<file path="config.mk">
export PLATFORM = ihp-sg13g2
export DESIGN_NAME = alu_exec_unit
export DESIGN_NICKNAME = d
export VERILOG_FILES = /design/src/rtl/alu_exec_pkg.sv /design/src/rtl/alu_exec_decode.sv /design/src/rtl/alu_exec_unit.sv
export SDC_FILE = /design/constraint.sdc
export NUM_CORES = 1
export LEC_CHECK = 0
export BUFFER_PORTS_ARGS = -buffer_cell sg13g2_buf_4
export CAP_MARGIN = 5
export CORE_MARGIN = 20
export CORE_UTILIZATION = 30
export DETAILED_ROUTE_END_ITERATION = 8
export PLACE_DENSITY_LB_ADDON = 0.05
export SYNTH_ARGS = -nofsm -noshare
export SYNTH_HDL_FRONTEND = slang
export SYNTH_SLANG_ARGS = --single-unit
export TNS_END_PERCENT = 1
</file>
<file path="constraint.sdc">
create_clock -name clk -period 7.3 [get_ports clk]
set_clock_uncertainty 0.1 [all_clocks]
set_input_delay 1.46 -clock clk [delete_from_list [all_inputs] [get_ports clk]]
set_output_delay 1.46 -clock clk [all_outputs]
set_load 0.02 [all_outputs]
</file>
<file path="src/rtl/alu_exec_pkg.sv">
// Shared encodings for the MIPS execute stage: ALUOp classes, R-type func codes
// and the internal ALU control codes.
package alu_exec_pkg;

  localparam logic [2:0] OP_ADD   = 3'b000;
  localparam logic [2:0] OP_SUB   = 3'b001;
  localparam logic [2:0] OP_RTYPE = 3'b010;
  localparam logic [2:0] OP_AND   = 3'b011;
  localparam logic [2:0] OP_OR    = 3'b100;
  localparam logic [2:0] OP_SLT   = 3'b101;
  localparam logic [2:0] OP_LUI   = 3'b110;
  localparam logic [2:0] OP_XOR   = 3'b111;

  localparam logic [5:0] FN_SLL  = 6'h00;
  localparam logic [5:0] FN_SRL  = 6'h02;
  localparam logic [5:0] FN_SRA  = 6'h03;
  localparam logic [5:0] FN_ADD  = 6'h20;
  localparam logic [5:0] FN_ADDU = 6'h21;
  localparam logic [5:0] FN_SUB  = 6'h22;
  localparam logic [5:0] FN_SUBU = 6'h23;
  localparam logic [5:0] FN_AND  = 6'h24;
  localparam logic [5:0] FN_OR   = 6'h25;
  localparam logic [5:0] FN_XOR  = 6'h26;
  localparam logic [5:0] FN_NOR  = 6'h27;
  localparam logic [5:0] FN_SLT  = 6'h2A;
  localparam logic [5:0] FN_SLTU = 6'h2B;

  localparam logic [3:0] CTR_AND  = 4'h0;
  localparam logic [3:0] CTR_OR   = 4'h1;
  localparam logic [3:0] CTR_ADD  = 4'h2;
  localparam logic [3:0] CTR_SUB  = 4'h3;
  localparam logic [3:0] CTR_SLT  = 4'h4;
  localparam logic [3:0] CTR_NOR  = 4'h5;
  localparam logic [3:0] CTR_XOR  = 4'h6;
  localparam logic [3:0] CTR_SLL  = 4'h7;
  localparam logic [3:0] CTR_SRL  = 4'h8;
  localparam logic [3:0] CTR_SRA  = 4'h9;
  localparam logic [3:0] CTR_SLTU = 4'hA;
  localparam logic [3:0] CTR_LUI  = 4'hB;
  localparam logic [3:0] CTR_ADDU = 4'hC;
  localparam logic [3:0] CTR_SUBU = 4'hD;

  // Ops that feed the shared adder with ~b and a carry-in of 1.
  function automatic logic is_subtract(input logic [3:0] ctr);
    return (ctr == CTR_SUB) || (ctr == CTR_SUBU) ||
           (ctr == CTR_SLT) || (ctr == CTR_SLTU);
  endfunction

endpackage

</file>
<file path="src/rtl/alu_exec_decode.sv">
// ALU control decode: maps the control unit's op class plus the R-type func
// field onto a single ALU control code.
module alu_exec_decode
  import alu_exec_pkg::*;
(
  input  logic [2:0] ALUOp,
  input  logic [5:0] func,
  output logic [3:0] ALUCtr
);

  logic [3:0] rtype_ctr;

  // Unknown func codes fall back to ADD so a bad encoding never yields garbage.
  always_comb begin
    rtype_ctr = CTR_ADD;
    case (func)
      FN_ADD:  rtype_ctr = CTR_ADD;
      FN_ADDU: rtype_ctr = CTR_ADDU;
      FN_SUB:  rtype_ctr = CTR_SUB;
      FN_SUBU: rtype_ctr = CTR_SUBU;
      FN_AND:  rtype_ctr = CTR_AND;
      FN_OR:   rtype_ctr = CTR_OR;
      FN_XOR:  rtype_ctr = CTR_XOR;
      FN_NOR:  rtype_ctr = CTR_NOR;
      FN_SLT:  rtype_ctr = CTR_SLT;
      FN_SLTU: rtype_ctr = CTR_SLTU;
      FN_SLL:  rtype_ctr = CTR_SLL;
      FN_SRL:  rtype_ctr = CTR_SRL;
      FN_SRA:  rtype_ctr = CTR_SRA;
      default: rtype_ctr = CTR_ADD;
    endcase
  end

  always_comb begin
    ALUCtr = CTR_ADD;
    case (ALUOp)
      OP_ADD:   ALUCtr = CTR_ADD;
      OP_SUB:   ALUCtr = CTR_SUB;
      OP_RTYPE: ALUCtr = rtype_ctr;
      OP_AND:   ALUCtr = CTR_AND;
      OP_OR:    ALUCtr = CTR_OR;
      OP_SLT:   ALUCtr = CTR_SLT;
      OP_LUI:   ALUCtr = CTR_LUI;
      OP_XOR:   ALUCtr = CTR_XOR;
      default:  ALUCtr = CTR_ADD;
    endcase
  end

endmodule

</file>
<file path="src/rtl/alu_exec_unit.sv">
// Execute stage of the single-cycle MIPS core: ALU control decode, 32-bit ALU,
// branch-condition network and a debug status register of last cycle's flags.
module alu_exec_unit
  import alu_exec_pkg::*;
(
  input  logic        clk,
  input  logic        rstb,
  input  logic [2:0]  ALUOp,
  input  logic [5:0]  func,
  input  logic [31:0] a,
  input  logic [31:0] b,
  input  logic [4:0]  shamt,
  input  logic        BranchEQ,
  input  logic        BranchNE,
  input  logic        BranchGTZ,
  output logic [3:0]  ALUCtr,
  output logic [31:0] result,
  output logic        carry_out,
  output logic        overflow,
  output logic        zero,
  output logic        branch,
  output logic [3:0]  flags_q,
  output logic        branch_q
);

  logic        sub_op;
  logic [31:0] b_eff;
  logic [32:0] sum;
  logic        add_ovf;
  logic        sub_ovf;
  logic        valid_ctr;

  alu_exec_decode u_decode (
    .ALUOp  (ALUOp),
    .func   (func),
    .ALUCtr (ALUCtr)
  );

  // One 33-bit adder serves add, subtract and both compares; bit 32 is the carry.
  assign sub_op  = is_subtract(ALUCtr);
  assign b_eff   = sub_op ? ~b : b;
  assign sum     = {1'b0, a} + {1'b0, b_eff} + {32'b0, sub_op};
  assign add_ovf = (a[31] == b[31]) && (sum[31] != a[31]);
  assign sub_ovf = (a[31] != b[31]) && (sum[31] != a[31]);

  always_comb begin
    result    = '0;
    carry_out = 1'b0;
    overflow  = 1'b0;
    valid_ctr = 1'b1;
    case (ALUCtr)
      CTR_AND:  result = a & b;
      CTR_OR:   result = a | b;
      CTR_NOR:  result = ~(a | b);
      CTR_XOR:  result = a ^ b;
      CTR_ADD: begin
        result    = sum[31:0];
        carry_out = sum[32];
        overflow  = add_ovf;
      end
      CTR_ADDU: begin
        result    = sum[31:0];
        carry_out = sum[32];
      end
      CTR_SUB: begin
        result    = sum[31:0];
        carry_out = sum[32];
        overflow  = sub_ovf;
      end
      CTR_SUBU: begin
        result    = sum[31:0];
        carry_out = sum[32];
      end
      // Signed less-than is the sign of a-b corrected by its overflow.
      CTR_SLT:  result = {31'b0, sum[31] ^ sub_ovf};
      CTR_SLTU: result = {31'b0, ~sum[32]};
      CTR_SLL:  result = b << shamt;
      CTR_SRL:  result = b >> shamt;
      CTR_SRA:  result = $unsigned($signed(b) >>> shamt);
      CTR_LUI:  result = {b[15:0], 16'h0000};
      default:  valid_ctr = 1'b0;
    endcase
  end

  assign zero   = valid_ctr && (result == 32'h0);
  assign branch = (BranchEQ & zero) | (BranchNE & ~zero) |
                  (BranchGTZ & ~result[31] & ~zero);

  always_ff @(posedge clk or negedge rstb) begin
    if (!rstb) begin
      flags_q  <= 4'b0000;
      branch_q <= 1'b0;
    end else begin
      flags_q  <= {zero, result[31], carry_out, overflow};
      branch_q <= branch;
    end
  end

endmodule

</file>
### Word level (Yosys, flattened, before mapping)

Memory sizes are Yosys's and may differ from the RTL's.
Index checks and enable logic that the tools add are counted.

| storage, ports and cells | value |
|---|---|
| bits in registers | 5 |
| bits in read-only memories | 256 |
| bits of input ports | 83 |
| output and inout bits | 45 |
| word-level logic and storage cells | 63 |
| memories | 1 |

Memories:

| name | depth | width | read ports | clocked after memory_dff | write ports | RTL line | text |
|---|---|---|---|---|---|---|---|
| (name not given) | 64 | 4 | 1 | 0 | 0 | alu_exec_decode.sv:16 | `case (func)` |

| cells by class | value |
|---|---|
| $add $sub $neg | 2 |
| equality and inequality tests | 23 |
| shift operators | 3 |
| mux-type cells | 6 |
| bitwise logic cells | 15 |
| reduce and logical (&&, ||, !) cells | 11 |

Operators by type and width:

| cell | count |
|---|---|
| 32-bit one-hot mux with 11 select lines | 1 |
| 32-bit inverter | 2 |
| 32-bit by 32-bit adder with 33-bit output | 1 |
| 33-bit by 1-bit adder with 33-bit output | 1 |
| 32-bit AND | 1 |
| 32-bit zero test | 1 |
| 32-bit two-way mux | 1 |
| 32-bit bitwise OR | 1 |
| 4-bit one-hot mux with 8 select lines | 1 |
| 32-bit by 5-bit << shifter with 32-bit output | 1 |
| 32-bit by 5-bit right shift with 32-bit output | 1 |
| 32-bit by 5-bit >>> shifter with 32-bit output | 1 |
| 32-bit bitwise XOR | 1 |
| 4-bit == test (second input constant) | 6 |
| 4-bit by 3-bit == test with 1-bit output (second input constant) | 4 |
| 14-bit OR reduction | 1 |
| 3-bit == test (second input constant) | 4 |
| 4-bit by 2-bit == test with 1-bit output (second input constant) | 2 |
| 3-bit by 2-bit == test with 1-bit output (second input constant) | 2 |
| 1-bit AND | 4 |
| 4-bit by 1-bit == test with 1-bit output (second input constant) | 1 |
| 4-bit zero test | 1 |
| 4-bit OR reduction | 1 |
| 3-bit by 1-bit == test with 1-bit output (second input constant) | 1 |
| other kinds (10) | 19 |

### Depth between registers and ports, before layout

Gate-level depths: netlist (run 1).

| logic depth | value |
|---|---|
| word-level depth | 19 |
| gate-level depth with buffers | 30 |

### Hierarchy

A second synthesis (run 1) with hierarchy kept.

| second synthesis, totals | value |
|---|---|
| cell total of the unflattened synthesis | 1777 |
| area, all modules | 19865.8 sq um |

Modules (own cells, without submodules):

| module | times used | cells an instance | area each (sq um) | sequential area each (sq um) |
|---|---|---|---|---|
| alu_exec_unit | 1 | 1740 | 19519.2 | 244.9 |
| alu_exec_decode | 1 | 37 | 346.6 | 0.0 |

### Worst setup path before layout (run 1)

OpenSTA, ideal clock, no wires.

| timing path | value |
|---|---|
| path kind | input to output |
| start point | input port func[0] |
| end point | output port branch |
| arrival | 4.736 ns |
| required time | 5.740 ns |
| path slack | 1.004 ns |
| stages | 26 |
| buffers on the path | 7 |
| path through | buf_8 > or2_1 > a21o_1 > a221oi_1 > buf_4 > inv_4 > xnor2_1 > buf_8 > nand3_1 > buf_8 > buf_16 > a21o_1 > a22oi_1 > and2_1 > a221oi_1 > buf_4 > a221oi_1 > or2_1 > buf_8 > a21oi_2 > mux2_1 > nand4_1 > or4_1 > nor4_2 > and4_2 > mux2_1 |

| on the way | value |
|---|---|
| elaborated cells on any way between the ends | 40 |

RTL lines:

| what | RTL line | text |
|---|---|---|
| from (decl) | alu_exec_unit.sv:9 | `input logic [5:0] func,` |
| memory read 64 x 4 bit * | -- |  |
| 4-bit one-hot mux with 8 select lines * | alu_exec_decode.sv:36 | `case (ALUOp)` |
| 4-bit by 2-bit == test with 1-bit output / 4-bit == test (equally long branches) | alu_exec_pkg.sv:45, alu_exec_unit.sv:51 |  |
| 1-bit logical OR (2 in a row) | alu_exec_pkg.sv:45 | `return (ctr == CTR_SUB) \|\| (ctr == CTR_SUBU) \|\|` |
| 1-bit logical OR | alu_exec_pkg.sv:46 | `(ctr == CTR_SLT) \|\| (ctr == CTR_SLTU);` |
| 32-bit two-way mux | alu_exec_unit.sv:41 | `assign b_eff = sub_op ? ~b : b;` |
| 32-bit by 32-bit adder with 33-bit output | alu_exec_unit.sv:42 | `assign sum = {1'b0, a} + {1'b0, b_eff} + {32'b0, sub_op};` |
| 33-bit by 1-bit adder with 33-bit output | alu_exec_unit.sv:42 |  |
| 32-bit one-hot mux with 11 select lines * | alu_exec_unit.sv:51 | `case (ALUCtr)` |
| via result[29] | alu_exec_unit.sv:17 | `output logic [31:0] result,` |
| 32-bit zero test * | alu_exec_unit.sv:85 | `assign zero = valid_ctr && (result == 32'h0);` |
| 1-bit logical AND * | alu_exec_unit.sv:85 |  |
| via zero | alu_exec_unit.sv:20 | `output logic zero,` |
| 1-bit inverter | alu_exec_unit.sv:86, alu_exec_unit.sv:87 |  |
| 1-bit AND | alu_exec_unit.sv:86 | `assign branch = (BranchEQ & zero) \| (BranchNE & ~zero) \|` |
| 1-bit bitwise OR | alu_exec_unit.sv:86 |  |
| 1-bit bitwise OR * | alu_exec_unit.sv:86 |  |
| to (decl) | alu_exec_unit.sv:21 | `output logic branch,` |

Mark *: on every way through the listed nets, which the timed path passes. The rest lies on a longest branch.

### Final worst setup path (run 1)

| timing path | value |
|---|---|
| start point | input port func[5] |
| end point | output port branch |

| on the way | value |
|---|---|
| longest elaborated chain between the ends | 19 |
| elaborated cells on any way between the ends | 40 |

Ends and longest elaborated chain:

| what | RTL line | text |
|---|---|---|
| memory read 64 x 4 bit * | -- |  |
| 4-bit one-hot mux with 8 select lines * | alu_exec_decode.sv:36 |  |
| 4-bit by 2-bit == test with 1-bit output / 4-bit == test (equally long branches) | alu_exec_pkg.sv:45, alu_exec_unit.sv:51 |  |
| 1-bit logical OR (2 in a row) | alu_exec_pkg.sv:45 |  |
| 1-bit logical OR | alu_exec_pkg.sv:46 |  |
| 32-bit two-way mux | alu_exec_unit.sv:41 |  |
| 32-bit by 32-bit adder with 33-bit output | alu_exec_unit.sv:42 |  |
| 33-bit by 1-bit adder with 33-bit output | alu_exec_unit.sv:42 |  |
| [... 2 more ...] | -- |  |
| 1-bit bitwise XOR | alu_exec_unit.sv:75 | `CTR_SLT: result = {31'b0, sum[31] ^ sub_ovf};` |
| 32-bit one-hot mux with 11 select lines | alu_exec_unit.sv:51 |  |
| 32-bit zero test | alu_exec_unit.sv:85 |  |
| 1-bit logical AND | alu_exec_unit.sv:85 |  |
| 1-bit inverter | alu_exec_unit.sv:86, alu_exec_unit.sv:87 |  |
| 1-bit AND | alu_exec_unit.sv:86 |  |
| 1-bit bitwise OR | alu_exec_unit.sv:86 |  |
| 1-bit bitwise OR * | alu_exec_unit.sv:86 |  |

Mark *: on every way between the ends. The rest lies on a longest branch, timed or not.

==> results of run 1 <==
## power by group
group	switching, mW	internal (mW)
Combinational	0.561	0.362
Sequential	0.000707	0.0418
Clock	0.00965	0.0305
## logic make-up after synthesis
group,Yosys count,synth area share [%]
DFF,5,1.21
AOI/OAI and AO/OA,517,25.7
muxes,140,13.8
and+or+nand+nor,890,38.7
xor gates and xnor gates,85,6.09
buffers and inverters,335,14.6
## sequential cells by signal, indices dropped and copies added (netlist names)
name and count:
flags_q 4, branch_q 1
## final timing paths
kind | startpoint | end | slack (ns) | cells after the start
max in group asynchronous | rstb | flags_q[2] | 5.64 | 1
hold / removal | rstb | flags_q[3] | 1.44 | 1
min in group clk | BranchEQ | branch_q | 1.45 | 2
setup / recovery | func[5] | branch | 0.25 | 24
## layer usage
layer   routed length, um  vias to the layer above
Metal5                 38                        -
Metal4               5290                        7
Metal3              39100                      615
Metal2              40000                     7351
Metal1                  -                     7182
## critical path, delay by kind of cell
kind,cells,cell delay [ns]
AOI/OAI and AO/OA,4,0.45
muxes,1,0.18
and+or+nand+nor,10,1.99
buffers and inverters,9,1.44
## what timing repair did
| action | CTS | global route |
|---|---|---|
| endpoints found under the setup margin | 2 | 2 |
| hold buffers | 0 | 0 |
| gates resized for setup | 1 | 12 |
| pin swaps | 1 | 7 |
| setup buffers | 1 | 13 |
## stage by stage
step / cells / power (mW)
finish: 2124 / 1.01
global route: 2124 / 1.08
CTS: 2111 / 0.991
detailed placement: 2106 / 0.946
global placement: 2106 / 0.952
floorplan: 1972 / 0.651
## layout by cell type, fill, tap and decap left out, drive strengths merged, types with 61 or more instances in the layout
cell type | synthesis | layout
a22oi | 74 | 74
buf | 264 | 415
nor3 | 61 | 61
nand3 | 81 | 81
xnor2 | 77 | 77
nand2 | 208 | 208
o21ai | 211 | 211
nor2 | 262 | 262
a21oi | 156 | 156
mux2 | 127 | 127
inv | 71 | 72
## cell type report
class	instances	area, sq um	area share [%]
timing repair buffer	412	4030	18.4
clock buffer	3	70.8	0.324
sequential	5	245	1.12
inverter	71	403	1.84
multi-input combinational	1632	17100	78.2
clock inverter	1	5.44	0.0249
==> impl_results.md, run 1 <==
* Area growth, synth to finish at 7.79%
* GRT overflow at 0
* GR peak layer: Metal2
* Worst-case vdd ir drop at 1.89 mV
* CTS Sinks at 5
* Most used cell, CP: buf_1
* First-pass GRT wire length at 118 mm
* Chip Width at 300 um
* Metal4 Use GR at 0.397%
* 1st-pass router iterations at 5
* Gr usage total at 11.8%
* Yosys top cell area share at 11.4%
* Starting Density at 30.4%
* Hold slack at 1.44 ns
* Iteration-0 DRC Markers at 1142
* GRT Metal3 Usage at 19.7%
* HP Class: input port to async pin
* Site Rows at 68
* Top post-synthesis cells by area: mux2_1 (11%), o21ai_1 (9.5%), nor2_1 (9.3%)
* Main synth FF type: dfrbpq_1
* Final Max Tran Viols at 0
* Relative slew slack at 77.4%
* # port buffers at 127
* Max-fanout violation count at 0
* #FFs+latches synth at 5
* Number of antenna violations at the first check in global routing at 0
* Core Area at 66600 sq um
* N_taps at 0
* H-tree depth at 1
* Period utilisation layout at 96.6%
* Final Setup Violations at 0
* Ports at 128
* Count leader, synth: nor2_1
* Post-synthesis sequential area ratio at 1.21%
* Setup CP Type: input port to output port
* Startpoint types: input port
* Max-cap check violation count at 0
* Mapped Avg Cell Area at 10.3 sq um
* CP Capture Type: output port
* Share of cells above drive strength 1 at 9.27%
* Post-Syn Nets at 2055
* DRC errors left at 0
* Antenna diodes at 0
* Post-layout util at 32.8%
* CP Data Arrival Time at 5.49 ns
* Static Leak at 2840 nW
* Top post-synthesis cells by count: nor2_1 (260), o21ai_1 (211), nand2_1 (208), buf_1 (192), a21oi_1 (151)
* Num CTS Buffers at 3
* Die H at 300 um
* PD cells at 46.2 nW/um^2
* Vias at 15200
* DR vias/cell at 7.14
* Worst slack at placement at -0.0503 ns
* Netlist cell types at 39
* Final instance area at 21800 sq um
* Min setup slack post-route at 0.249 ns
* Outcome: complete, no violations
* Dpl cell area at 21600 sq um
* Post-Synthesis Cells at 1972
* Slowest CP cell: or4_1
* Gp weighted congestion at 0.554
* Fillers at 4809
* Detail Placement HPWL at 73.4 mm
* Post-synth top area cell: mux2_1
* Setup TNS at 0 ns
* Ys Warns at 1
* Max Freq at 142 MHz
* Nets at 2208
* TritonCTS clock tree: done
* Clk slew on worst S/H paths at 0.02 ns
* Worst-Margin Slew at 0.567 ns
* Vias in the first global route at 14600
* Largest net degree at the start of global routing at 9
* Die area at 89900 sq um
* Clock buffer depth at 2
* CP peak stage delay at 0.28 ns
* Worst Path Required at 5.74 ns
* Hold Vio Cnt, Final at 0
* CP max FO at 8
* Clock root cell: buf_8
* Post-DRT Antenna Nets at 0
* Crit path cell chain: buf_4 > buf_1 > or2_2 > a21oi_2 > a221oi_1 > buf_2 > buf_1 > buf_1 > buf_1 > inv_1 > nand2_1 > buf_1 > nor3_1 > a21oi_1 > nor2_1 > nor3_1 > o21ai_1 > or4_1 > nor4_1 > nand3b_1 > nor4_2 > and4_2 > mux2_1 > buf_4
* Mapped Area at 20300 sq um
* Routed WL at 84.4 mm
* Metal2 usage at 28.2%
* Tmin final at 7.05 ns
* Per-cell routed wire length at 39.7 um
No activity file was read; power rests on OpenSTA's default activity.
==> run 2: changes to the inputs <==
ABC_AREA = 1   (was default)
==> run 2 against run 1 <==
Hold slack worse by 0.0019 ns; wire length fell by 36%; synthesized cell count fell by 23%; critical endpoint is now overflow.
==> impl_results.md, run 2 <==
* Outcome: complete, no violations
* Max-cap check violation count at 0 (unchanged)
* GRT overflow at 0 (unchanged)
* Post-Synthesis Cells at 1527 (-23%)
* Worst-Margin Slew at 0.422 ns (-0.145 ns)
* Netlist cell types at 35 (-10%)
* TritonCTS clock tree: done
* Post-synthesis sequential area ratio at 1.83% (+0.62 points)
* Reg power frac at 6.2% (+2.0 points)
* Antenna diodes at 0 (unchanged)
* Most used cell, CP: nand2_2
* Post-layout util at 35.0% (+2.2 points)
* Clock root cell: buf_8
* Dpl cell area at 15200 sq um (-29%)
* Biggest regs: flags_q: 4 flops, branch_q: 1 flops
* Top post-synthesis cells by count: nand2_1 (263), inv_1 (190), nor2_1 (187), a21oi_1 (166), o21ai_1 (154)
* Site Rows at 55 (-19%)
* #FFs+latches synth at 5 (unchanged)
* Top post-synthesis cells by area: nand2_1 (14%), a21oi_1 (11%), o21ai_1 (10%)
* Vias at 10500 (-30%)
* Clk slew on worst S/H paths at 0.02 ns (about the same)
* Per-cell routed wire length at 32.3 um (-19%)
* Count leader, synth: nand2_1
* Gp weighted congestion at 0.555 (+0.22%)
* Commonest non-fill, non-tap cells in the layout: nand2_1 (263), inv_1 (191), nor2_1 (187), a21oi_1 (166), o21ai_1 (154)
* Metal2 usage at 25.2% (-3.0 points)
* Final Setup Violations at 0 (unchanged)
* Routed WL at 53.9 mm (-36%)
* First-pass GRT wire length at 78.6 mm (-33%)
* Worst-case vdd ir drop at 0.930 mV (-51%)
* CP max FO at 6 (-2)
* Starting Density at 30.5% (+0.12 points)
* Delay-heaviest family, CP: simple AND/OR/NAND/NOR gates
* Detail Placement HPWL at 47.6 mm (-35%)
* Crit path buf inv count at 6 (-3)
* 1st-pass router iterations at 5 (unchanged)
* Static Leak at 1800 nW (-37%)
* N_taps at 0 (unchanged)
* Most common cell after layout, fill and taps aside: nand2_1
* Max Freq at 147 MHz (+3.7%)
* Fillers at 3275 (-32%)
* CP Data Arrival Time at 5.24 ns (-0.25 ns)
* Iteration-0 DRC Markers at 666 (-42%)
* Chip Width at 251 um (-16%)
* Ports at 128 (unchanged)
* Crit path launch: func[1]
* Vias in the first global route at 10600 (-27%)
* Metal4 Use GR at 0.0971% (-0.30 points)
* # port buffers at 127 (unchanged)
* DR vias/cell at 6.31 (-12%)
* Post-synth top area cell: nand2_1
* Placed cell count at 1660 (-21%)
* CP peak stage delay at 0.31 ns (+0.03 ns)
* Nets at 1755 (-21%)
* Number of antenna violations at the first check in global routing at 0 (unchanged)
* CTS Sinks at 5 (unchanged)
* Post-Syn Nets at 1610 (-22%)
* H-tree depth at 1 (unchanged)
* Post-DRT Antenna Nets at 0 (unchanged)
* Switching share of power at 56.4% (-0.28 points)
* Yosys top cell area share at 14.2% (+2.9 points)
* Slowest CP cell: nor3_1
* Share of cells above drive strength 1 at 13.0% (+3.7 points)
* Max reg flops at 4 (unchanged)
* Total internal power at 0.295 mW (-32%)
* Die H at 251 um (-16%)
* Final instance area at 15400 sq um (-30%)
* DRC errors left at 0 (unchanged)
* Setup TNS at 0 ns (unchanged)
* GR peak layer: Metal2
* Top reg by flops: flags_q
* Gate power share at 87.8% (-3.8 points)
* PD cells at 44.3 nW/um^2 (-4.2%)
* Mapped Avg Cell Area at 8.78 sq um (-15%)
* Period utilisation layout at 93.2% (-3.4 points)
* Core Area at 43900 sq um (-34%)
* RSZ-0062 raised after global routing: no
* Worst Path Required at 5.74 ns (about the same)
* Num CTS Buffers at 3 (unchanged)
* GRT Metal3 Usage at 19.5% (-0.13 points)
* Max-fanout violation count at 0 (unchanged)
* Final Max Tran Viols at 0 (unchanged)
* Relative slew slack at 83.2% (+5.8 points)
* Largest net degree at the start of global routing at 9 (unchanged)
* Tmin final at 6.80 ns (-0.251 ns)
* Area growth, synth to finish at 14.7%
* Clock buffer depth at 2 (unchanged)
* Setup CP Type: input port to output port
* Clock network fraction of total power at 6.0% (+1.8 points)
* CP Capture Type: output port
* Final Non-Filler Cells at 1671 (-21%)
* Die area at 63200 sq um (-30%)
* Hold slack at 1.44 ns (-0.00185 ns)
* HP Class: input port to async pin
* NetSw at 0.384 mW (-33%)
* Main synth FF type: dfrbpq_1
* Gr usage total at 11.1% (-0.76 points)
* Startpoint types: input port
* Mapped Area at 13400 sq um (-34%)
* Hold Vio Cnt, Final at 0 (unchanged)
* Ys Warns at 1 (unchanged)
## run 2: metrics by stage
step / setup WS (ns) / power, mW
global placement: 0.452 / 0.632
global route: 0.00288 / 0.743
detailed placement: 0.387 / 0.631
floorplan: 1.22 / 0.413
finish: 0.500 / 0.680
CTS: 0.377 / 0.673
## run 2: power by group through the flow
stage | logic (mW) | clock network [mW] | registers [mW]
floorplan | 0.369 | 0 | 0.0442
global placement | 0.590 | 0 | 0.0424
detailed placement | 0.588 | 0 | 0.0423
CTS | 0.591 | 0.0403 | 0.0421
global route | 0.659 | 0.0416 | 0.0423
finish | 0.597 | 0.0411 | 0.0421
## run 2: repair_timing
action                     CTS  global route
setup endpoints to repair    0             2
hold buffers                 0             0
resized for setup            0             2
setup buffers                0             7
## run 2: routing by layer
| metal | up-vias | share of wire, % | wire length (um) |
|---|---|---|---|
| Metal5 | - | 0.082 | 44 |
| Metal4 | 4 | 4.5 | 2430 |
| Metal3 | 335 | 49 | 26400 |
| Metal1 | 5305 | - | - |
| Metal2 | 4900 | 46 | 25100 |
## run 2: how the worst max path moves through the flow
stage,slack (ns),to,cells after the start
after global routing,0.003,branch,38
after CTS,0.38,branch,38
final,0.50,overflow,41
after floorplan,1.22,branch,42
after global placement,0.45,branch,36
after detailed placement,0.39,branch,38
## run 2: cells by family (layout without fill, tap and decap cells)
family	after synthesis	after routing	synth area share [%]
AO/OA/AOI/OAI	388	388	27.8
XOR/XNOR	41	41	4.44
buffers and inverters	294	438	13.9
flip-flops	5	5	1.83
multiplexers	31	31	4.20
AND/OR/NAND/NOR	768	768	47.8
## run 2: final cells by class
class / instances / area (sq um) / area share (%)
clock buffer: 3 / 70.8 / 0.460
clock inverter: 1 / 5.44 / 0.0354
inverter: 197 / 1090 / 7.08
multi-input combinational: 1228 / 11300 / 73.6
sequential: 5 / 245 / 1.59
timing repair buffer: 237 / 2650 / 17.2
==> run 3: changes to the inputs <==
CORE_UTILIZATION = 60   (was 30)
==> run 3 against run 2 <==
Wire length is 18% lower; global-route usage is 4.8 points higher; core utilization is 36 points higher; combinational power is 3% lower; sequential share of layout area hardly changed; largest cell class unchanged; largest power group unchanged.
==> impl_results.md, run 3 (synthesized netlist as in run 2, its figures left out) <==
* 1st-pass router iterations at 5 (unchanged)
* Worst-Margin Slew at 0.479 ns (+0.0573 ns)
* Post-DRT Antenna Nets at 0 (unchanged)
* Slowest CP cell: nor4_1
* Period utilisation layout at 92.9% (-0.24 points)
* Setup CP Type: input port to output port
* Share of cells above drive strength 1 at 12.9% (-0.12 points)
* TritonCTS clock tree: done
* Detail Placement HPWL at 38.4 mm (-19%)
* Clk slew on worst S/H paths at 0.02 ns (about the same)
* Starting Density at 62.5% (+32 points)
* # hold bufs at CTS at 0 (unchanged)
* Vias at 11100 (+5.0%)
* Ports at 128 (unchanged)
* Post-layout util at 71.1% (+36 points)
* Largest net degree at the start of global routing at 9 (unchanged)
* Final Setup Violations at 0 (unchanged)
* Per-cell routed wire length at 26.7 um (-17%)
* Tmin final at 6.78 ns (-0.0174 ns)
* Site Rows at 38 (-31%)
* RSZ-0062 raised after global routing: no
* Most used cell, CP: nand2_1
* Max Freq at 147 MHz (+0.26%)
* Routed WL at 44.2 mm (-18%)
* Worst-case vdd ir drop at 1.21 mV (+30%)
* First-pass GRT wire length at 67.1 mm (-15%)
* Hold Vio Cnt, Final at 0 (unchanged)
* Resize count post-CTS at 0 (unchanged)
* Gp weighted congestion at 0.604 (+8.7%)
* Biggest regs: flags_q: 4 flops, branch_q: 1 flops
* DRC errors left at 0 (unchanged)
* Iteration-0 DRC Markers at 1232 (+85%)
* Num CTS Buffers at 3 (unchanged)
* Top reg by flops: flags_q
* Vias in the first global route at 10100 (-4.5%)
* CP Data Arrival Time at 5.22 ns (-0.02 ns)
* CP peak stage delay at 0.25 ns (-0.06 ns)
* Most common cell after layout, fill and taps aside: nand2_1
* Min setup slack post-route at 0.517 ns (+0.0174 ns)
* Core Area at 21400 sq um (-51%)
* Nets at 1740 (-0.85%)
* H-tree depth at 1 (unchanged)
* HP Class: input port to async pin
* Max-cap check violation count at 0 (unchanged)
* Antenna diodes at 0 (unchanged)
* Die H at 189 um (-25%)
* Gr usage total at 15.9% (+4.8 points)
* Startpoint types: input port
* # port buffers at 127 (unchanged)
* Outcome: complete, no violations
* Commonest non-fill, non-tap cells in the layout: nand2_1 (263), inv_1 (191), nor2_1 (187), a21oi_1 (166), o21ai_1 (154)
* N_taps at 0 (unchanged)
* Final Max Tran Viols at 0 (unchanged)
* Number of antenna violations at the first check in global routing at 0 (unchanged)
* Post-CTS setup buffer count at 0 (unchanged)
* Area growth, synth to finish at 13.7%
* Relative slew slack at 80.9% (-2.3 points)
* Worst Path Required at 5.74 ns (about the same)
* Setup TNS at 0 ns (unchanged)
* Max-fanout violation count at 0 (unchanged)
* CP Capture Type: output port
* Static Leak at 440 nW (-75%)
* Chip Width at 189 um (-25%)
* Clock root cell: buf_8
* CP max FO at 8 (+2)
* PD cells at 43.2 nW/um^2 (-2.4%)
* GRT overflow at 0 (unchanged)
* DR vias/cell at 6.68 (+5.9%)
* Max reg flops at 4 (unchanged)
* Clock buffer depth at 2 (unchanged)
* Worst slack at placement at 0.580 ns (+0.193 ns)
* CTS Sinks at 5 (unchanged)
* Die area at 35900 sq um (-43%)
-- run 3: cell types whose count changed in the layout (fill, tap and decap cells not counted) --
cell    delta
nor4_1     +1
nor4_2     -1
buf_2      -3
buf_1     -12
-- run 3: cell type report --
| type | count | area [sq um] |
|---|---|---|
| fillers | 1309 | 6200 |
| inverters | 197 | 1090 |
| multi-input cells | 1228 | 11300 |
| clock buffers | 3 | 70.8 |
| clock inverters | 1 | 5.44 |
| flip-flops and latches | 5 | 245 |
| repair buffers | 222 | 2540 |
-- run 3: how the worst max path moves through the flow --
stage / slack [ns] / end / from / depth (start not counted)
global route: 0.06 / branch / func[1] / 37
detailed placement: 0.58 / branch / func[1] / 37
floorplan: 1.22 / branch / ALUOp[1] / 42
global placement: 0.70 / branch / shamt[0] / 34
CTS: 0.57 / branch / func[1] / 37
finish: 0.52 / branch / func[1] / 37
-- run 3: per-layer routing --
layer / track usage (%) / wire [um] / up-vias
Metal1: - / - / 5282
Metal2: 37.6 / 18700 / 4903
Metal3: 25.9 / 20000 / 824
Metal4: 1.34 / 5060 / 57
Metal5: 0.165 / 502 / -
-- run 3: metrics by stage --
stage	instance area (sq um)	instances	power (mW)	hold slack, ns
3_5_place_dp	15200	1652	0.604	1.56
2_1_floorplan	13400	1527	0.413	1.46
4_1_cts	15200	1656	0.646	1.44
3_3_place_gp	15200	1652	0.594	1.56
5_1_grt	15200	1656	0.708	1.44
6_report	15200	1656	0.659	1.44
-- run 3: worst max-delay path: cells and delay by family --
family	cells	cell delay, ns
buffers and inverters	3	0.20
AND/OR/NAND/NOR	30	3.01
AO/OA/AOI/OAI	2	0.21
XOR/XNOR	2	0.32
-- run 3: power breakdown --
group / switching (mW) / internal, mW
logic: 0.358 / 0.218
clock network: 0.00879 / 0.0305
registers: 0.000629 / 0.0414
total: 0.368 / 0.290
